**src/rtl/code_sender_pkg.sv**
```systemverilog
// Shared definitions for the serial code sender and the alarm lock it drives:
// state encodings, default sizing and the idle (mark) level of the entry line.
package code_sender_pkg;

  typedef enum logic [2:0] {
    ST_IDLE = 3'd0,
    ST_CLR  = 3'd1,
    ST_SEND = 3'd2,
    ST_WAIT = 3'd3,
    ST_OPEN = 3'd4,
    ST_FAIL = 3'd5
  } state_e;

  localparam int DEFAULT_CODE_LEN = 4;
  localparam int DEFAULT_TIMEOUT  = 8;

  // Level of the entry line whenever no code bit is being driven.
  localparam logic IDLE_LINE = 1'b1;

  function automatic logic state_is_busy(input state_e s);
    return (s == ST_CLR) || (s == ST_SEND) || (s == ST_WAIT);
  endfunction

endpackage

```
**src/rtl/code_sender_if.sv**
```systemverilog
// Signal bundle between the keypad/controller side, the lock and code_sender.
interface code_sender_if
  import code_sender_pkg::*;
#(
  parameter int CODE_LEN = DEFAULT_CODE_LEN
) ();

  // Handshake: start is a level request with no ready; it is taken only on an
  // edge where the sender is in IDLE or FAIL. While busy is high requests are
  // dropped, not queued. code must be valid on the same edge that start is taken.
  logic                start;
  logic [CODE_LEN-1:0] code;
  logic                unlocked;
  logic                x;
  logic                lock_clr;
  logic                busy;
  logic                opened;
  logic                fail;

  modport master (
    output start,
    output code,
    output unlocked,
    input  x,
    input  lock_clr,
    input  busy,
    input  opened,
    input  fail
  );

  modport slave (
    input  start,
    input  code,
    input  unlocked,
    output x,
    output lock_clr,
    output busy,
    output opened,
    output fail
  );

endinterface

```
**src/rtl/code_sender_piso.sv**
```systemverilog
// Parallel-in/serial-out shift register: load wins over shift, MSB leaves first.
module code_piso #(
  parameter int WIDTH = 4
) (
  input  logic             clk,
  input  logic             reset_n,
  input  logic             load,
  input  logic             shift_en,
  input  logic [WIDTH-1:0] din,
  output logic             msb
);

  logic [WIDTH-1:0] sreg_q;

  always_ff @(posedge clk or negedge reset_n) begin
    if (!reset_n) begin
      sreg_q <= '0;
    end else if (load) begin
      sreg_q <= din;
    end else if (shift_en) begin
      sreg_q <= sreg_q << 1;
    end
  end

  assign msb = sreg_q[WIDTH-1];

endmodule

```
**src/rtl/code_sender.sv**
```systemverilog
// Serial code transmitter: clears the lock, shifts the code out MSB-first on x,
// then waits a bounded time for the lock's unlocked indication.
module code_sender
  import code_sender_pkg::*;
#(
  parameter int CODE_LEN = DEFAULT_CODE_LEN,
  parameter int TIMEOUT  = DEFAULT_TIMEOUT
) (
  input  logic         clk,
  input  logic         reset_n,
  code_sender_if.slave bus,
  output state_e       state_dbg
);

  localparam logic [3:0] LAST_BIT  = 4'(CODE_LEN - 1);
  localparam logic [7:0] LAST_WAIT = 8'(TIMEOUT - 1);

  state_e     state_q;
  state_e     state_d;
  logic [3:0] bit_cnt_q;
  logic [7:0] wait_cnt_q;
  logic       load;
  logic       shift_en;
  logic       piso_msb;

  always_ff @(posedge clk or negedge reset_n) begin
    if (!reset_n) begin
      state_q <= ST_IDLE;
    end else begin
      state_q <= state_d;
    end
  end

  always_comb begin
    state_d  = state_q;
    load     = 1'b0;
    shift_en = 1'b0;
    case (state_q)
      ST_IDLE, ST_FAIL: begin
        if (bus.start) begin
          load    = 1'b1;
          state_d = ST_CLR;
        end
      end
      ST_CLR: begin
        state_d = ST_SEND;
      end
      ST_SEND: begin
        shift_en = 1'b1;
        if (bit_cnt_q == LAST_BIT) begin
          state_d = ST_WAIT;
        end
      end
      ST_WAIT: begin
        if (bus.unlocked) begin
          state_d = ST_OPEN;
        end else if (wait_cnt_q == LAST_WAIT) begin
          state_d = ST_FAIL;
        end
      end
      ST_OPEN: begin
        if (!bus.unlocked) begin
          state_d = ST_IDLE;
        end
      end
      default: begin
        state_d = ST_IDLE;
      end
    endcase
  end

  // Bit counter is zeroed on capture and again in CLR, so SEND always starts at 0.
  always_ff @(posedge clk or negedge reset_n) begin
    if (!reset_n) begin
      bit_cnt_q <= '0;
    end else if (load || (state_q == ST_CLR)) begin
      bit_cnt_q <= '0;
    end else if (state_q == ST_SEND) begin
      bit_cnt_q <= bit_cnt_q + 4'd1;
    end
  end

  // Wait counter only runs inside WAIT; any other state holds it at zero.
  always_ff @(posedge clk or negedge reset_n) begin
    if (!reset_n) begin
      wait_cnt_q <= '0;
    end else if (state_q != ST_WAIT) begin
      wait_cnt_q <= '0;
    end else if (!bus.unlocked) begin
      wait_cnt_q <= wait_cnt_q + 8'd1;
    end
  end

  code_piso #(
    .WIDTH (CODE_LEN)
  ) u_piso (
    .clk      (clk),
    .reset_n  (reset_n),
    .load     (load),
    .shift_en (shift_en),
    .din      (bus.code),
    .msb      (piso_msb)
  );

  assign bus.x        = (state_q == ST_SEND) ? piso_msb : IDLE_LINE;
  assign bus.lock_clr = (state_q == ST_CLR);
  assign bus.busy     = state_is_busy(state_q);
  assign bus.opened   = (state_q == ST_OPEN);
  assign bus.fail     = (state_q == ST_FAIL);
  assign state_dbg    = state_q;

endmodule

```
**src/flat_wrapper.sv**
```systemverilog
// flat-port wrapper written by rule: the top's interface ports become plain ports
module code_sender_flat import code_sender_pkg::*;
#(
  parameter int CODE_LEN = DEFAULT_CODE_LEN,
  parameter int TIMEOUT  = DEFAULT_TIMEOUT
)
  (clk, reset_n, state_dbg, bus_start, bus_code, bus_unlocked, bus_x, bus_lock_clr, bus_busy, bus_opened, bus_fail);
  code_sender_if #(.CODE_LEN(CODE_LEN)) bus_i ();
  input  logic clk;
  input  logic reset_n;
  output state_e state_dbg;
  input wire logic [$bits(bus_i.start)-1:0] bus_start;
  input wire logic [$bits(bus_i.code)-1:0] bus_code;
  input wire logic [$bits(bus_i.unlocked)-1:0] bus_unlocked;
  output wire logic [$bits(bus_i.x)-1:0] bus_x;
  output wire logic [$bits(bus_i.lock_clr)-1:0] bus_lock_clr;
  output wire logic [$bits(bus_i.busy)-1:0] bus_busy;
  output wire logic [$bits(bus_i.opened)-1:0] bus_opened;
  output wire logic [$bits(bus_i.fail)-1:0] bus_fail;
  assign bus_i.start = bus_start;
  assign bus_i.code = bus_code;
  assign bus_i.unlocked = bus_unlocked;
  assign bus_x = bus_i.x;
  assign bus_lock_clr = bus_i.lock_clr;
  assign bus_busy = bus_i.busy;
  assign bus_opened = bus_i.opened;
  assign bus_fail = bus_i.fail;
  code_sender #(.CODE_LEN(CODE_LEN), .TIMEOUT(TIMEOUT)) u_core (.clk(clk), .reset_n(reset_n), .bus(bus_i), .state_dbg(state_dbg));
endmodule
```
**config.mk**
```make
export PLATFORM = asap7
export DESIGN_NAME = code_sender_flat
export DESIGN_NICKNAME = d
export VERILOG_FILES = /design/src/rtl/code_sender_pkg.sv /design/src/rtl/code_sender_if.sv /design/src/rtl/code_sender_piso.sv /design/src/rtl/code_sender.sv /design/src/flat_wrapper.sv
export SDC_FILE = /design/constraint.sdc
export NUM_CORES = 1
export LEC_CHECK = 0
export BUFFER_PORTS_ARGS = -buffer_cell BUFx2_ASAP7_75t_R
export CAP_MARGIN = 40
export CORE_MARGIN = 0.5
export CORE_UTILIZATION = 25
export CORNER = BC
export CTS_CLUSTER_DIAMETER = 50
export CTS_CLUSTER_SIZE = 12
export DETAILED_ROUTE_END_ITERATION = 6
export MAX_ROUTING_LAYER = M5
export PLACE_DENSITY = 0.5
export SLEW_MARGIN = 20
export SYNTH_ARGS = -nofsm -noshare
export SYNTH_HDL_FRONTEND = slang
export SYNTH_SLANG_ARGS = --single-unit
```
**constraint.sdc**
```tcl
# times in ps, capacitances in fF
create_clock -name clk -period 300 [get_ports clk]
set_clock_uncertainty 5 [all_clocks]
set_input_delay 30 -clock clk [delete_from_list [all_inputs] [get_ports clk]]
set_output_delay 30 -clock clk [all_outputs]
set_load 2 [all_outputs]
```
==> impl_metrics.ini, run 1 <==
[critical_path]
critical_path_buf_inv_count = 2
path_depth = 4
r2r_slack_ps = 85
crit_family = flip-flops
cp_cell_sequence = INVx3, AND3x1, NAND2x1, BUFx2
cp_slowest_cell = DFFASRHQNx1
start_kind = register
reg2regPathDepth = 6
worstReg2RegEnd = u_core.state_dbg[1]
critPathMaxStageDelay_ps = 72
endpoint_kind = output pin
crit_required_ps = 265
crit_fanout = 10
worst_ep_arrival_time_ps = 185
crit_start = u_core.state_dbg[1]
path_class = reg2out
endpoint = bus_x
r2r-start = u_core.state_dbg[1]

[clocking]
cts_tree = done
cts_buffer_depth = 2
cts_setup_buffers = 0
cts-root-buf = BUFx2
cts_resized = 0
clk_pin_slew_ps = 27
cts.sinks = 19
cts_buffers = 3
htree_levels = 1
clkLatencyLatePin_ps = 35
cts_hold_buf = 3

[grt]
grt_pass1_vias = 1049
grt_pass1_wl_um = 478
grt_max_degree = 20
grt_util_all_layers_pct = 6.166
grt-ovfl-total = 0

[place]
place.gp.congestion = 0.5363
io_buffers = 15
dp_hpwl_um = 206

[synth]
synth_top_area_share_pct = 45.49
synthesis.area_um2 = 15.83
synth_seq_cells = 19
syn_area_per_cell_um2 = 0.1426
synth-seq-area-share_pct = 45.49
yosysWarnings = 1
synth.area.top_cells = DFFASRHQNx1 45%, AND3x1 7.7%, NAND2x1 5.5%, OR3x1 3.9%, AOI21x1 3.7%
ys_types = 31
synthFlopType = DFFASRHQNx1
yosys.area.top_type = DFFASRHQNx1
syn_inst = 111
ys_async_sr_fraction_pct = 100.0

[outcome]
outcome = completed

[timing]
fin_crit_ps = 220.2
slew_violations = 0
fin_tns_setup_ps = 0
hold_viol = 0
whs_ps = 5.399
setup_viol = 0
tightest_slew_ps = 74.68
rsz0062_at_grt = no
worst_slew_margin_rel_pct = 76.66
fmaxAchievable_mhz = 4540
timing.final.crit_share_pct = 73.41

[routing]
wl_m2_um = 125
postRouteAntennaNets = 0
wl_um = 278
wl_m3_um = 129
m4_length_um = 18
avgRoutedWirePerCell_um = 1.343
drcViolationCount = 0
vias_per_cell = 5.266
vias = 1090
drtPass1Iterations = 3
first_iter_violations = 14
top_layer = M5

[cells_and_area]
final_common_cell = BUFx2
postLayoutCoreUtil_pct = 32.03
layout_common_cells = 23 x BUFx2, 19 x DFFASRHQNx1, 19 x TIEHIx1
drive_gt1_share_pct = 28.19
multi_input_area_um2 = 7.538
seq_area_um2 = 7.203
final_nets = 158
fillerInstances = 287
area_delta_synth_final_pct = 24.86
diodes = 0

[floorplan]
fp-row-count = 29
initial_utilization_pct = 25.65
die_area_um2 = 80.25
ios = 16
dieHeight_um = 8.958
core-area_um2 = 61.73
dieWidth_um = 8.958

[flow_run]
drv_cap = 0

[pwr]
ir_drop_v = 0.003366
pwr_density_cell_mw_per_mm2 = 22620
p_leak_nw = 8.991

[min_path]
hold_class = in2async
[per-layer routing]
metal	vias up	global-route usage, %
M1	429	-
M2	611	11.14
M3	39	9.109
M4	11	1.944
M5	0	0.9325
M6	0	-
M7	-	-
[worst min path at each step]
stage | startpoint | to | slack (ps) | cells past startpoint
CTS | bus_code[2] | u_core.u_piso.sreg_q[2] | 0.5 | 2
global route | reset_n | u_core.state_dbg[0] | 3 | 2
detailed placement | reset_n | u_core.state_dbg[0] | 35 | 1
floorplan | reset_n | u_core.bit_cnt_q[0] | 8 | 0
finish | reset_n | u_core.state_dbg[0] | 5 | 2
global placement | reset_n | u_core.state_dbg[0] | 35 | 1
[cells in the mapped netlist, types with 2 or more instances]
cell / n
AND2x2: 4
AOI22x1: 2
BUFx6f: 2
DFFASRHQNx1: 19
AO21x1: 5
NOR2x1: 5
AND3x1: 14
OR2x2: 4
AOI21x1: 5
INVx1: 12
AO221x1: 2
OR4x1: 2
OR3x1: 7
OR3x4: 2
NAND2x1: 10
[logic make-up (layout without fill, tap and decap cells)]
family          Yosys count  count (layout)  share of synthesized area, %
simple gates             53              53                         31.12
flops                    19              19                         45.49
compound gates           18              18                         13.35
buf+inv                  17              37                         6.630
xor+xnor                  3               3                         3.131
other cells               1              19                        0.2762
[metrics by stage]
stage / setup WS, ps / total power [W] / instance area [um^2] / std cells
after floorplan: 99.31 / 0.0003494 / 16.62 / 129
after global placement: 88.85 / 0.0003784 / 18.95 / 198
after detailed placement: 87.50 / 0.0003797 / 18.95 / 198
after CTS: 79.15 / 0.0004496 / 19.62 / 205
after global routing: 70.72 / 0.0004656 / 19.77 / 207
final: 79.76 / 0.0004472 / 19.77 / 207
[sequential cells by signal, summed over array words and instances, names as in the netlist]
name / flops
u_core.bit_cnt_q: 4
u_core.u_piso.sreg_q: 4
u_core.wait_cnt_q: 8
u_core.state_dbg: 3
[where the power goes]
part	leakage, nW	internal [W]	total, W	switching [W]
combinational	6.62	0.000111	0.000224	0.000113
clock	0.359	0.0000361	0.0000683	0.0000322
sequential	2.01	0.000111	0.000155	0.0000435
total	8.99	0.000258	0.000447	0.000189
[layout make-up]
cell class              instances  share of cell area [%]
inverters                      13                   3.024
multi-input cells              74                   38.13
well taps                      58                   8.555
clock buffers                   4                   2.286
repair buffers                 20                   7.375
tie cells                      19                   4.204
flip-flops and latches         19                   36.43
[worst reg2reg max path: stages (launching register included)]
cell         delay [ps]
DFFASRHQNx1          72
INVx3                16
AND3x1               36
AO32x1               29
AOI21x1              14
NAND2x1              17
AO21x1               16
No activity file was read; power rests on OpenSTA's default activity.
==> run 2, diff against run 1 <==
==> constraint.sdc (replaced) <==
# times in ps, capacitances in fF
create_clock -name clk -period 220 [get_ports clk]
set_clock_uncertainty 5 [all_clocks]
set_input_delay 22 -clock clk [delete_from_list [all_inputs] [get_ports clk]]
set_output_delay 22 -clock clk [all_outputs]
set_load 2 [all_outputs]
==> run 2 against run 1 <==
Effect of this change: hold slack got worse by 1.3 ps; critical path depth grew 2; cell count grew 4.8%; non-clock buffer count grew 10; first-iteration DRC count rose by 57%.
==> impl_metrics.ini, run 2 (synthesis results as in run 1) <==
[grt]
grt_util_all_layers_pct = 6.399
grt-ovfl-total = 0
grt_max_degree = 16
grt_pass1_wl_um = 485
grt_pass1_vias = 1058

[floorplan]
ios = 16
fp-row-count = 29
dieWidth_um = 8.958
die_area_um2 = 80.25
core-area_um2 = 61.73
dieHeight_um = 8.958
initial_utilization_pct = 25.65

[cells_and_area]
fin_area_um2 = 20.60
regMostFlops = u_core.wait_cnt_q
drive_gt1_share_pct = 32.70
final_nets = 168
diodes = 0
reg_top3 = u_core.wait_cnt_q (8), u_core.bit_cnt_q (4), u_core.u_piso.sreg_q (4)
final_common_cell = BUFx2
layout_common_cells = 26 x BUFx2, 19 x DFFASRHQNx1, 19 x TIEHIx1
largest_reg_flops = 8
area_delta_synth_final_pct = 30.11
fillerInstances = 291

[timing]
rsz0062_at_grt = no
timing.final.crit_share_pct = 91.64
fin_tns_setup_ps = 0
hold_viol = 0
fin_crit_ps = 201.6
fmaxAchievable_mhz = 4960
tightest_slew_ps = 51.41
slew_violations = 0
setup_slack_ps = 18.40
setup_viol = 0
worst_slew_margin_rel_pct = 83.94

[clocking]
clk_pin_slew_ps = 28
clkLatencyLatePin_ps = 36
cts.sinks = 19
cts_buffers = 3
cts-root-buf = BUFx2
htree_levels = 1
cts_tree = done
cts_buffer_depth = 2

[critical_path]
crit_required_ps = 238
path_class = reg2reg
start_kind = register
endpoint_kind = register
worst_ep_arrival_time_ps = 220
crit_fanout = 4

[place]
placed_cell_area_um2 = 19.39
dp_slack_ps = 21.47
dp_hpwl_um = 220.9
place.gp.congestion = 0.5753
io_buffers = 15

[routing]
postRouteAntennaNets = 0
drtPass1Iterations = 2
vias_per_cell = 5.484
first_iter_violations = 22
avgRoutedWirePerCell_um = 1.387
drcViolationCount = 0
wl_um = 301
vias = 1190

[min_path]
hold_class = in2reg

[pwr]
total_power_w = 0.0006373
p_leak_nw = 9.830
ir_drop_v = 0.004008
pwr_density_cell_mw_per_mm2 = 30940

[outcome]
outcome = completed

[flow_run]
drv_cap = 0
[run 2: changes by cell type in the layout (fill, tap and decap cells not counted), sizes merged]
cell	delta
BUF	+10
[run 2: through the flow]
stage,util [%],hold slack (ps),instances
3_5_place_dp,31.41,27.16,203
2_1_floorplan,-,0.09650,129
3_3_place_gp,31.41,27.03,203
6_report,33.37,4.104,217
5_1_grt,33.37,2.952,217
4_1_cts,33.09,3.568,215
[run 2: path summary, 6_finish.rpt]
check,from,to,slack (ps),depth (start not counted)
setup / recovery,u_core.wait_cnt_q[2],u_core.wait_cnt_q[7],18,6
hold / removal,bus_code[0],u_core.u_piso.sreg_q[0],4,3
max in group asynchronous,reset_n,u_core.wait_cnt_q[1],157,5
min in group asynchronous,reset_n,u_core.wait_cnt_q[6],9,4
setup reg to reg,u_core.wait_cnt_q[2],u_core.wait_cnt_q[7],18,6
hold reg to reg,u_core.bit_cnt_q[2],u_core.bit_cnt_q[2],38,1
[run 2: power breakdown]
part / internal, W / total, W / switching, W
Clock: 0.0000493 / 0.0000937 / 0.0000444
Sequential: 0.000152 / 0.000191 / 0.0000392
Combinational: 0.000171 / 0.000353 / 0.000181
[run 2: area by class of cell]
| type | count | area (um^2) | area share, % |
|---|---|---|---|
| sequential | 19 | 7.203 | 34.96 |
| inverter | 13 | 0.5978 | 2.902 |
| clock buffer | 4 | 0.4520 | 2.194 |
| tie | 19 | 0.8311 | 4.034 |
| multi-input combinational | 74 | 7.538 | 36.59 |
| timing repair buffer | 30 | 2.289 | 11.11 |
| tap | 58 | 1.691 | 8.209 |
[run 2: routing by layer]
| layer | global-route usage (%) | wire length (um) | part of all wire [%] | vias to the layer above |
|---|---|---|---|---|
| M3 | 9.230 | 147 | 49 | 56 |
| M7 | - | 0 | 0 | - |
| M4 | 1.629 | 25 | 8.3 | 10 |
| M1 | - | - | - | 449 |
| M6 | - | 0 | 0 | 0 |
| M5 | 1.317 | 5 | 1.7 | 0 |
| M2 | 11.89 | 122 | 41 | 675 |
[run 2: what timing repair did]
| action | 4_1_cts | 5_1_grt |
|---|---|---|
| hold endpoints to repair | 23 | 0 |
| hold buffers | 8 | 0 |
| endpoints found under the setup margin | 0 | 1 |
| gates resized for setup | 0 | 0 |
| setup buffers | 0 | 2 |
[run 2: worst max-delay path, cell delays in order (launching register included)]
cell	delay (ps)
DFFASRHQNx1	51
OR4x2	39
OR2x2	22
OR3x2	31
NOR2x2	10
XNOR2x1	17
AND2x4	15
